`config.mk`:
```
export PLATFORM = asap7
export DESIGN_NAME = bist_and_datapath_flat
export DESIGN_NICKNAME = d
export VERILOG_FILES = /design/src/rtl/bist_and_pkg.sv /design/src/rtl/bist_and_datapath_if.sv /design/src/rtl/bist_sisr.sv /design/src/rtl/bist_and_datapath.sv /design/src/flat_wrapper.sv
export SDC_FILE = /design/constraint.sdc
export NUM_CORES = 1
export LEC_CHECK = 0
export BUFFER_PORTS_ARGS = -buffer_cell BUFx2_ASAP7_75t_R
export CAP_MARGIN = 20
export CORE_MARGIN = 1.2
export CORE_UTILIZATION = 46
export CORNER = TC
export DETAILED_ROUTE_END_ITERATION = 8
export MAX_ROUTING_LAYER = M5
export PLACE_DENSITY = 0.82
export SLEW_MARGIN = 20
export SYNTH_ARGS = -nofsm -noshare
export SYNTH_HDL_FRONTEND = slang
export SYNTH_SLANG_ARGS = --single-unit
```
`constraint.sdc`:
```
# times in ps, capacitances in fF
create_clock -name clk -period 170 [get_ports clk]
set_input_delay 42.5 -clock clk [delete_from_list [all_inputs] [get_ports clk]]
set_output_delay 42.5 -clock clk [all_outputs]
set_load 5 [all_outputs]
```
`src/rtl/bist_and_pkg.sv`:
```
// Shared constants for the AND-gate BIST datapath: SISR geometry, golden signature,
// run length and fault-select encodings.
package bist_and_pkg;

  localparam int unsigned SIG_W     = 4;
  localparam int unsigned TPG_W     = 2;
  localparam int unsigned PAT_CNT_W = 3;
  localparam int unsigned NPAT      = 4;

  localparam logic [SIG_W-1:0] SEED   = 4'hA;
  localparam logic [SIG_W-1:0] GOLDEN = 4'hE;

  // Feedback taps sig[3] and sig[2]
  localparam logic [SIG_W-1:0] SISR_TAPS = 4'b1100;

  localparam logic [1:0] FAULT_NONE    = 2'b00;
  localparam logic [1:0] FAULT_OUT_SA0 = 2'b01;
  localparam logic [1:0] FAULT_OUT_SA1 = 2'b10;
  localparam logic [1:0] FAULT_A_SA0   = 2'b11;

endpackage

```
`src/rtl/bist_and_datapath_if.sv`:
```
// Controller <-> BIST datapath strobes and status.
interface bist_and_if;
  import bist_and_pkg::*;

  logic             init;
  logic             en;
  logic             compare;
  logic             result;
  logic [SIG_W-1:0] sig;
  logic             bist_done;
  logic             bist_pass;

  modport master (
    output init, en, compare,
    input  result, sig, bist_done, bist_pass
  );

  modport slave (
    input  init, en, compare,
    output result, sig, bist_done, bist_pass
  );
endinterface

```
`src/rtl/bist_sisr.sv`:
```
// Serial-input signature register: shifts left, feeding back XOR of tapped bits and din.
module bist_sisr #(
  parameter int unsigned  W    = 4,
  parameter logic [W-1:0] SEED = '0,
  parameter logic [W-1:0] TAPS = '0
) (
  input  logic         clk,
  input  logic         rst,
  input  logic         load_i,
  input  logic         en_i,
  input  logic         din_i,
  output logic [W-1:0] sig_o
);

  logic [W-1:0] sig_q, sig_d;
  logic         fb;

  always_comb begin
    fb    = (^(sig_q & TAPS)) ^ din_i;
    sig_d = sig_q;
    if (load_i) begin
      sig_d = SEED;
    end else if (en_i) begin
      sig_d = {sig_q[W-2:0], fb};
    end
  end

  always_ff @(posedge clk) begin
    if (rst) begin
      sig_q <= SEED;
    end else begin
      sig_q <= sig_d;
    end
  end

  assign sig_o = sig_q;

endmodule

```
`src/rtl/bist_and_datapath.sv`:
```
// AND-gate BIST datapath: TPG, CUT with functional/test mux, SISR and golden compare.
// Optional BIST_FAULT_INJECT_EN adds fault_sel for injecting CUT faults.
module bist_and_datapath
  import bist_and_pkg::*;
(
  input  logic     clk,
  input  logic     rst,
  bist_and_if.slave bus,
  input  logic     func_a,
  input  logic     func_b,
  output logic     and_out
`ifdef BIST_FAULT_INJECT_EN
  ,
  input  logic [1:0] fault_sel
`endif
);

  localparam logic [PAT_CNT_W-1:0] PAT_MAX = '1;

  logic [TPG_W-1:0]     tpg_q, tpg_d;
  logic [PAT_CNT_W-1:0] pat_cnt_q, pat_cnt_d;
  logic                 done_q, done_d;
  logic                 pass_q, pass_d;
  logic                 cut_a, cut_b, cut_y;
  logic [SIG_W-1:0]     sig;
  logic                 result;
  logic                 step;

  // init outranks en, so a simultaneous strobe applies no pattern
  assign step = bus.en & ~bus.init;

  // CUT input mux and the AND gate itself, with optional fault overlay
  always_comb begin
    cut_a = bus.en ? tpg_q[1] : func_a;
    cut_b = bus.en ? tpg_q[0] : func_b;
`ifdef BIST_FAULT_INJECT_EN
    if (fault_sel == FAULT_A_SA0) begin
      cut_a = 1'b0;
    end
    cut_y = cut_a & cut_b;
    if (fault_sel == FAULT_OUT_SA0) begin
      cut_y = 1'b0;
    end else if (fault_sel == FAULT_OUT_SA1) begin
      cut_y = 1'b1;
    end
`else
    cut_y = cut_a & cut_b;
`endif
  end

  assign and_out = cut_y;

  bist_sisr #(
    .W    (SIG_W),
    .SEED (SEED),
    .TAPS (SISR_TAPS)
  ) u_sisr (
    .clk    (clk),
    .rst    (rst),
    .load_i (bus.init),
    .en_i   (step),
    .din_i  (cut_y),
    .sig_o  (sig)
  );

  assign result = (sig == GOLDEN) && (pat_cnt_q == PAT_CNT_W'(NPAT));

  always_comb begin
    tpg_d     = tpg_q;
    pat_cnt_d = pat_cnt_q;
    done_d    = done_q;
    pass_d    = pass_q;
    if (bus.init) begin
      tpg_d     = '0;
      pat_cnt_d = '0;
      done_d    = 1'b0;
      pass_d    = 1'b0;
    end else if (bus.en) begin
      tpg_d = tpg_q + TPG_W'(1);
      // Saturating count makes an over-long run fail the compare
      if (pat_cnt_q != PAT_MAX) begin
        pat_cnt_d = pat_cnt_q + PAT_CNT_W'(1);
      end
    end else if (bus.compare) begin
      done_d = 1'b1;
      pass_d = result;
    end
  end

  always_ff @(posedge clk) begin
    if (rst) begin
      tpg_q     <= '0;
      pat_cnt_q <= '0;
      done_q    <= 1'b0;
      pass_q    <= 1'b0;
    end else begin
      tpg_q     <= tpg_d;
      pat_cnt_q <= pat_cnt_d;
      done_q    <= done_d;
      pass_q    <= pass_d;
    end
  end

  assign bus.result    = result;
  assign bus.sig       = sig;
  assign bus.bist_done = done_q;
  assign bus.bist_pass = pass_q;

endmodule

```
`src/flat_wrapper.sv`:
```
// flat-port wrapper written by rule: the top's interface ports become plain ports
module bist_and_datapath_flat import bist_and_pkg::*;
  (clk, rst, func_a, func_b, and_out, bus_init, bus_en, bus_compare, bus_result, bus_sig, bus_bist_done, bus_bist_pass);
  bist_and_if bus_i ();
  input  logic clk;
  input  logic rst;
  input  logic func_a;
  input  logic func_b;
  output logic and_out;
  input wire logic [$bits(bus_i.init)-1:0] bus_init;
  input wire logic [$bits(bus_i.en)-1:0] bus_en;
  input wire logic [$bits(bus_i.compare)-1:0] bus_compare;
  output wire logic [$bits(bus_i.result)-1:0] bus_result;
  output wire logic [$bits(bus_i.sig)-1:0] bus_sig;
  output wire logic [$bits(bus_i.bist_done)-1:0] bus_bist_done;
  output wire logic [$bits(bus_i.bist_pass)-1:0] bus_bist_pass;
  assign bus_i.init = bus_init;
  assign bus_i.en = bus_en;
  assign bus_i.compare = bus_compare;
  assign bus_result = bus_i.result;
  assign bus_sig = bus_i.sig;
  assign bus_bist_done = bus_i.bist_done;
  assign bus_bist_pass = bus_i.bist_pass;
  bist_and_datapath u_core (.clk(clk), .rst(rst), .bus(bus_i), .func_a(func_a), .func_b(func_b), .and_out(and_out));
endmodule
```
==> results.txt, run 1 <==
status: complete, but fails checks
failing checks: negative setup slack
RR Startpoint: u_core.u_sisr.sig_o[2]
crit share post-route: 136.6%
Inserted Diodes: 0
fin cells: 129
count of final setup violators: 10
Tmin final: 232.2 ps
R2R setup slack: -16 ps
final hold slack: 27.99 ps
htree depth: 1
Pint: 123.7 uW
io pins: 15
Worst Path Max Fanout: 2
M2 wire length: 57 um
CORE AREA: 16.84 sq um
Sw Share: 27.23%
first-pass GRT wire length: 279 um
largest net degree at the start of global routing: 13
Hold Crit Depth: 2
Tot GR Track Use: 7.021%
Flop pwr share: 47.4%
DP Wirelength: 115.4 um
Post-Syn Area per Cell: 0.1366 sq um
Total Die Area: 43.82 sq um
Worst-Margin Slew: 41.06 ps
DRT Wirelength: 178 um
crit path capture type: output port
M4 routed WL: 16 um
cts bufs inserted: 3
peak supply drop: 0.003856 V
Via density: 5.248
Synthesis Warnings: 1
P_sw: 46.30 uW
DRT Pass-1 Iters: 2
WHS Endpoint: u_core.u_sisr.sig_o[0]
Final ANT Viol Nets: 0
die width: 6.620 um
Residual DRC: 0
clock share of power: 29.6%
CTS root buf: BUFx2
most frequent cells in the layout: BUFx3, DFFHQNx1, BUFx2
CP required: 128 ps
Mapped Nets: 67
Slew Limit Fails: 0
Clock Latency Late Sink: 41 ps
Port-buffer cells: 14
mapped cell area: 8.194 sq um
Cell variety after synth: 21
Synth-to-Final Area Change: 53.91%
total number of vias: 677
top sig layer: M5
Post-layout nets: 107
max_cap viols: 0
CTS Sinks: 11
Rows: 15
Tightest Hold Check Type: in2reg
register bit total from synthesis: 11
Startpoint Class: flop
crit path DAT: 190 ps
die height: 6.620 um
post-synthesis sequential area ratio: 39.15%
Hold Violations, Final: 0
vias in the first global route: 682
placed insts: 113
Critical path origin: u_core.pat_cnt_q[2]
Worst-path clk slew: 21 ps
Power Density: 13480 nW/um^2
CTS tree: done
FMAX: 4.306 GHz
critical path type: reg2out
RSZ-0062 raised after global routing: yes
gp weighted congestion: 0.4550
1st-iter DRT viols: 15
Max-Slew Margin vs Limit: 87.17%
share of layout cells above drive strength 1: 60.61%
Initial Utilization: 48.66%
maximum buffer depth of the clock tree: 2
worst reg-to-reg path cell count: 5
most common cell after layout, fill and taps aside: BUFx3
grt total ovfl: 0
worst setup margin: -62.25 ps
M3 WL: 94 um
logic gate share of total power: 23.1%
WL/cell: 1.380 um
Leakage: 14.15 nW
Post-Route Skew: 2.323 ps
reg2reg end: u_core.u_sisr.sig_o[0]
Post-Synthesis Cells: 60
hold wc startpoint: bus_init
## per-layer routing
metal	track usage, %	vias to the layer above
M7	-	-
M6	-	0
M5	2.823	0
M4	3.232	13
M3	12.01	28
M2	8.218	360
M1	-	276
## worst max-delay path: stages (launching register included)
cell	delay [ps]
DFFHQNx1	57
OR4x1	40
INVx1	14
AND2x4	20
BUFx6f	17
## registers in the layout (all words and copies together) (netlist names)
name / cells
u_core.bus.bist_done: 1
u_core.bus.bist_pass: 1
u_core.pat_cnt_q: 3
u_core.tpg_q: 2
u_core.u_sisr.sig_o: 4
## final cells by class
cell class,instances,area (sq um)
well taps,30,0.8748
clock buffers,4,0.2916
fillers,82,4.228
repair buffers,37,3.616
flip-flops and latches,11,3.208
multi-input cells,36,3.937
inverters,11,0.6853
## logic make-up (layout without fill, tap and decap cells)
logic type	after synthesis	after routing	share of synthesized area, %
flip-flops	11	11	39.15
XOR/XNOR	2	2	4.093
AND/OR/NAND/NOR	17	17	18.51
AO/OA/AOI/OAI	17	17	24.73
buffers and inverters	13	52	13.52
## worst max path at each step
stage / endpoint / slack, ps / cells past startpoint
CTS: bus_result / -63 / 4
detailed placement: bus_result / -34 / 4
global route: bus_result / -69 / 4
floorplan: bus_result / -10 / 3
global placement: bus_result / -33 / 4
finish: bus_result / -62 / 4
## synthesized netlist by cell type
master     n  area, sq um
OR3x1      1      0.08748
BUFx12f    2       0.5249
AO21x1     4       0.3499
DFFHQNx1  11        3.208
XNOR2x1    1       0.1750
AND2x2     4       0.3499
AO32x1     1       0.1166
AND3x1     4       0.3499
INVx8      1       0.1458
OA211x2    2       0.2333
AOI211x1   2       0.3499
NOR2x1     2       0.1750
XNOR2x2    1       0.1604
OA31x2     1       0.2187
OR2x2      1      0.08748
AOI21x1    2       0.2333
OA21x2     4       0.4082
OR4x1      2       0.2041
INVx1     10       0.4374
OAI21x1    1       0.1166
NAND2x1    3       0.2624
## through the flow
step / total power, mW / util, % / instance area (sq um) / TNS, ps / worst slack [ps]
after CTS: 0.1690 / 72.38 / 12.19 / -212.4 / -62.86
after global placement: 0.1147 / 62.86 / 10.59 / -78.21 / -32.94
after floorplan: 0.1074 / - / 8.252 / -10.10 / -10.10
after detailed placement: 0.1149 / 62.86 / 10.59 / -83.49 / -34.44
final: 0.1701 / 74.89 / 12.61 / -218.2 / -62.25
after global routing: 0.1754 / 74.89 / 12.61 / -282.8 / -69.18
## timing repair
item | CTS | global route
hold buffers | 0 | 0
setup buffers | 9 | 5
resized for setup | 23 | 6
setup endpoints to repair | 8 | 9
pin swaps | 2 | 2
cloned | 0 | 0
## power groups by stage
stage | Clock [mW] | Sequential (mW) | Combinational (mW)
after floorplan | 0 | 0.0847 | 0.0227
after global placement | 0 | 0.0837 | 0.0309
after detailed placement | 0 | 0.0837 | 0.0311
after CTS | 0.0506 | 0.0805 | 0.0379
after global routing | 0.0540 | 0.0806 | 0.0409
final | 0.0503 | 0.0806 | 0.0392
No activity file was read; power rests on OpenSTA's default activity.
==> run 2, diff against run 1 <==
--- a/config.mk
+++ b/config.mk
@@ -8,11 +8,11 @@
 export BUFFER_PORTS_ARGS = -buffer_cell BUFx2_ASAP7_75t_R
 export CAP_MARGIN = 20
 export CORE_MARGIN = 1.2
-export CORE_UTILIZATION = 46
+export CORE_UTILIZATION = 50
 export CORNER = TC
 export DETAILED_ROUTE_END_ITERATION = 8
 export MAX_ROUTING_LAYER = M5
-export PLACE_DENSITY = 0.82
+export PLACE_DENSITY = 0.84
 export SLEW_MARGIN = 20
 export SYNTH_ARGS = -nofsm -noshare
 export SYNTH_HDL_FRONTEND = slang
==> constraint.sdc (replaced) <==
# times in ps, capacitances in fF
create_clock -name clk -period 301 [get_ports clk]
set_input_delay 75.25 -clock clk [delete_from_list [all_inputs] [get_ports clk]]
set_output_delay 75.25 -clock clk [all_outputs]
set_load 5 [all_outputs]
==> run 2 against run 1 <==
The flow now finishes without violations. Wire length fell by 25%. Clock-buffer cell count did not move. Hold slack improved by 33 ps. Clock skew fell by 0.16 ps. Sequential cell count did not move. Critical endpoint unchanged.
==> results.txt, run 2 (synthesized netlist as in run 1, its figures left out) <==
Startpoint Class: flop
Post-Route Skew: 2.167 ps
number of gates resized after CTS: 0
CORE AREA: 15.10 sq um
Power Density: 9021 nW/um^2
fin cells: 105
status: complete, no violations
gp weighted congestion: 0.4431
DRT Pass-1 Iters: 2
worst setup margin: 15.10 ps
Synth-to-Final Area Change: 20.64%
CTS Sinks: 11
Tightest Hold Check Type: reg2reg
Total Die Area: 41.58 sq um
Setup Total Neg Slack: 0 ps
maximum buffer depth of the clock tree: 2
final design utilization: 65.44%
setup bufs post-CTS: 0
share of layout cells above drive strength 1: 42.86%
CTS tree: done
peak supply drop: 0.001948 V
worst reg-to-reg path cell count: 3
RSZ-0062 raised after global routing: no
Inserted Diodes: 0
crit share post-route: 94.98%
final hold slack: 60.72 ps
Multi-input gate area: 3.878 sq um
Tot GR Track Use: 5.720%
WL/cell: 1.267 um
1st-iter DRT viols: 3
DRT Wirelength: 133 um
Post-Place Setup Slack: 41.23 ps
vias in the first global route: 530
FF/Latch Area: 3.208 sq um
placed insts: 101
crit path capture type: output port
io pins: 15
Residual DRC: 0
CP required: 226 ps
Clock Latency Late Sink: 41 ps
Hold Violations, Final: 0
Max-Slew Margin vs Limit: 80.80%
Hold Crit Depth: 1
Initial Utilization: 54.25%
total number of vias: 548
DP Wirelength: 105.4 um
FMAX: 3.498 GHz
Via density: 5.219
die height: 6.448 um
Slew Limit Fails: 0
count of final setup violators: 0
FILL cells: 91
Tmin final: 285.9 ps
max FFs per register: 4
most common cell after layout, fill and taps aside: BUFx2
critical path type: reg2out
R2R setup slack: 136 ps
M3 WL: 60 um
cts bufs inserted: 3
M4 routed WL: 6 um
htree depth: 1
CTS Hold Bufs: 0
Rows: 14
crit path DAT: 211 ps
largest net degree at the start of global routing: 14
most frequent cells in the layout: BUFx2, DFFHQNx1, INVx1
Leakage: 8.149 nW
max_cap viols: 0
fin area: 9.885 sq um
CTS root buf: BUFx2
Final ANT Viol Nets: 0
die width: 6.448 um
Tot Pwr: 89.18 uW
Worst Path Max Fanout: 4
Port-buffer cells: 14
Worst-path clk slew: 21 ps
Post-layout nets: 85
first-pass GRT wire length: 221 um
Worst-Margin Slew: 61.44 ps
grt total ovfl: 0
M2 wire length: 55 um
Post-DP Area: 9.594 sq um
-- run 2: per-layer routing --
| layer | track usage, % | part of all wire, % | up-vias |
|---|---|---|---|
| M3 | 7.126 | 45 | 27 |
| M4 | 1.615 | 4.5 | 13 |
| M5 | 4.145 | 8.3 | 0 |
| M2 | 9.051 | 41 | 277 |
| M7 | - | 0 | - |
| M1 | - | - | 231 |
| M6 | - | 0 | 0 |
-- run 2: path summary, 6_finish.rpt --
path / startpoint / end
hold reg to reg: u_core.pat_cnt_q[2] / u_core.pat_cnt_q[2]
setup / recovery: u_core.u_sisr.sig_o[2] / bus_result
setup reg to reg: u_core.u_sisr.sig_o[2] / u_core.u_sisr.sig_o[0]
hold / removal: u_core.pat_cnt_q[2] / u_core.pat_cnt_q[2]
-- run 2: final cells by class --
type                    instances  share of cell area (%)
flip-flops and latches         11                   32.45
multi-input cells              36                   39.23
clock buffers                   4                   2.950
repair buffers                 15                   11.21
inverters                      11                   5.900
well taps                      28                   8.260
-- run 2: power breakdown --
part | switching (mW) | total, mW | internal, mW | leakage [nW]
sequential | 0.00168 | 0.0463 | 0.0446 | 2.43
clock | 0.0149 | 0.0283 | 0.0135 | 0.273
combinational | 0.00772 | 0.0145 | 0.00682 | 5.44
total | 0.0242 | 0.0892 | 0.0649 | 8.15
-- run 2: critical path: stages, from the launching register on --
cell and delay, ps:
DFFHQNx1 68, OR4x1 44, INVx1 12, AND2x2 20
BUFx2 26
==> run 3, diff against run 2 <==
--- a/config.mk
+++ b/config.mk
@@ -5,6 +5,7 @@
 export SDC_FILE = /design/constraint.sdc
 export NUM_CORES = 1
 export LEC_CHECK = 0
+export ABC_AREA = 1
 export BUFFER_PORTS_ARGS = -buffer_cell BUFx2_ASAP7_75t_R
 export CAP_MARGIN = 20
 export CORE_MARGIN = 1.2
@@ -12,7 +13,8 @@
 export CORNER = TC
 export DETAILED_ROUTE_END_ITERATION = 8
 export MAX_ROUTING_LAYER = M5
-export PLACE_DENSITY = 0.84
+export PLACE_DENSITY = 0.83
+export SKIP_CTS_REPAIR_TIMING = 1
 export SLEW_MARGIN = 20
 export SYNTH_ARGS = -nofsm -noshare
 export SYNTH_HDL_FRONTEND = slang
==> run 3 against run 2 <==
Critical path depth stayed put. Sequential power is essentially flat. Combinational power up 8%. Area after synthesis grew 5.3%. First-iteration DRC count increased to 5.3 times the previous value. Via count rose by 8.2%. Clock skew grew 0.087 ps. Wire length grew 4.5%. Global-route usage down 0.089 points.
==> results.txt, run 3 <==
CTS tree: done
first-pass GRT wire length: 231 um
crit-path most repeated cell: NAND2x1
M3 WL: 69 um
share of layout cells above drive strength 1: 38.55%
RSZ-0062 raised after global routing: no
Synth-to-Final Area Change: 21.63%
Sw Share: 28.28%
Port-buffer cells: 14
count of final setup violators: 0
Post-Route Skew: 2.254 ps
Post-synth top cells: INVx1, DFFHQNx1, NAND2x1
clock share of power: 30.9%
max FFs per register: 4
CTS Sinks: 11
Worst Path Max Fanout: 4
CORE AREA: 15.51 sq um
mapped cell area: 8.631 sq um
Slew Limit Fails: 0
register bit total from synthesis: 11
Max stage delay cell, worst path: DFFHQNx1
die height: 6.554 um
Flop pwr share: 51.8%
1st-iter DRT viols: 16
Post-Syn Area per Cell: 0.1308 sq um
WL/cell: 1.252 um
Synth top area share: 37.16%
share of flip-flops with an asynchronous set or reset: 0%
Inserted Diodes: 0
Rows: 14
critical path type: reg2out
worst reg-to-reg path cell count: 5
htree depth: 1
CP required: 226 ps
Initial Utilization: 55.64%
Setup Total Neg Slack: 0 ps
max_cap viols: 0
fin area: 10.50 sq um
Final ANT Viol Nets: 0
Cell variety after synth: 22
Post-Synthesis Cells: 66
Tot GR Track Use: 5.632%
Hold Violations, Final: 0
largest area contributor in the netlist: DFFHQNx1
ys flop type: DFFHQNx1
gp weighted congestion: 0.4677
Tot Pwr: 89.78 uW
Power Density: 8552 nW/um^2
crit share post-route: 94.19%
M2 wire length: 55 um
Mapped Nets: 73
M4 routed WL: 7 um
vias in the first global route: 575
Worst-path clk slew: 21 ps
Synthesis Warnings: 1
cts bufs inserted: 3
io pins: 15
largest net degree at the start of global routing: 14
Tmin final: 283.5 ps
count leader, synth: INVx1
Synth area leaders: DFFHQNx1, INVx1, NAND2x1
DRT Wirelength: 139 um
P_sw: 25.39 uW
crit path DAT: 208 ps
top sig layer: M5
grt total ovfl: 0
crit path capture type: output port
max incr delay on CP: 78 ps
Max-Slew Margin vs Limit: 80.65%
Post-DP Area: 10.21 sq um
worst setup margin: 17.48 ps
Hold Crit Depth: 1
maximum buffer depth of the clock tree: 2
status: complete, no violations
Worst-Margin Slew: 61.91 ps
peak supply drop: 0.002302 V
FMAX: 3.527 GHz
total number of vias: 593
Pint: 64.38 uW
Clock Latency Late Sink: 39 ps
most common cell after layout, fill and taps aside: BUFx2
Total Die Area: 42.95 sq um
most frequent cells in the layout: BUFx2, INVx1, DFFHQNx1
DP Wirelength: 111.9 um
CP cell instances: NOR2x1, NAND2x1, NAND2x1, BUFx2
Post-Place Setup Slack: 39.43 ps
Post-layout nets: 91
Residual DRC: 0
CTS root buf: BUFx2
DRT Pass-1 Iters: 2
Leakage: 8.391 nW
Via density: 5.342
Startpoint Class: flop
post-synthesis sequential area ratio: 37.16%
die width: 6.554 um
Tightest Hold Check Type: reg2reg
logic gate share of total power: 17.4%
## run 3: changes by cell type in the layout (fill, tap and decap cells not counted), moves of 2 or more
| cell | before | now |
|---|---|---|
| AO21x2 | 0 | 2 |
| INVx1 | 10 | 12 |
| OR4x1 | 2 | 0 |
| NOR2x1 | 2 | 5 |
| NAND3x1 | 0 | 3 |
| AND2x2 | 4 | 1 |
| NAND2x1 | 3 | 6 |
## run 3: layout make-up
cell class              instances  area, sq um
fillers                        92        5.016
multi-input cells              40        4.476
flip-flops and latches         11        3.208
repair buffers                 14        1.021
well taps                      28       0.8165
inverters                      14       0.6853
clock buffers                   4       0.2916
## run 3: path summary, 6_finish.rpt
path,endpoint,startpoint,slack (ps)
worst max register to register,u_core.u_sisr.sig_o[0],u_core.tpg_q[0],129
worst max-delay path,and_out,u_core.tpg_q[0],17
worst min-delay path,u_core.pat_cnt_q[2],u_core.pat_cnt_q[2],57
worst min register to register,u_core.pat_cnt_q[2],u_core.pat_cnt_q[2],57
## run 3: stage by stage
stage	std cells	utilization, %	hold slack [ps]
6_report	111	67.67	56.60
4_1_cts	111	67.67	57.45
2_1_floorplan	66	-	54.44
5_1_grt	111	67.67	60.66
3_3_place_gp	107	65.79	56.82
3_5_place_dp	107	65.79	58.01
## run 3: layer usage
| layer | vias to the layer above | global-route usage (%) |
|---|---|---|
| M7 | - | - |
| M3 | 27 | 8.377 |
| M1 | 243 | - |
| M5 | 0 | 2.437 |
| M4 | 13 | 1.583 |
| M6 | 0 | - |
| M2 | 310 | 8.803 |
## run 3: logic make-up (layout without fill, tap and decap cells)
family | after synthesis | count (layout) | share of synthesized area, %
DFF | 11 | 11 | 37.16
AOI/OAI and AO/OA | 17 | 17 | 21.45
buffers and inverters | 15 | 32 | 10.98
xor gates and xnor gates | 1 | 1 | 1.858
and+or+nand+nor | 22 | 22 | 28.55
## run 3: critical path: cells and delay by family, from the launching register on
family	cells	cell delay, ps
flip-flops	1	78
buffers and inverters	1	28
AND/OR/NAND/NOR	3	61
## run 3: power by group through the flow
stage / clock network (mW) / registers [mW] / logic, mW
2_1_floorplan: 0 / 0.0480 / 0.0122
3_3_place_gp: 0 / 0.0481 / 0.0154
3_5_place_dp: 0 / 0.0481 / 0.0155
4_1_cts: 0.0281 / 0.0465 / 0.0156
5_1_grt: 0.0300 / 0.0465 / 0.0163
6_report: 0.0277 / 0.0465 / 0.0156
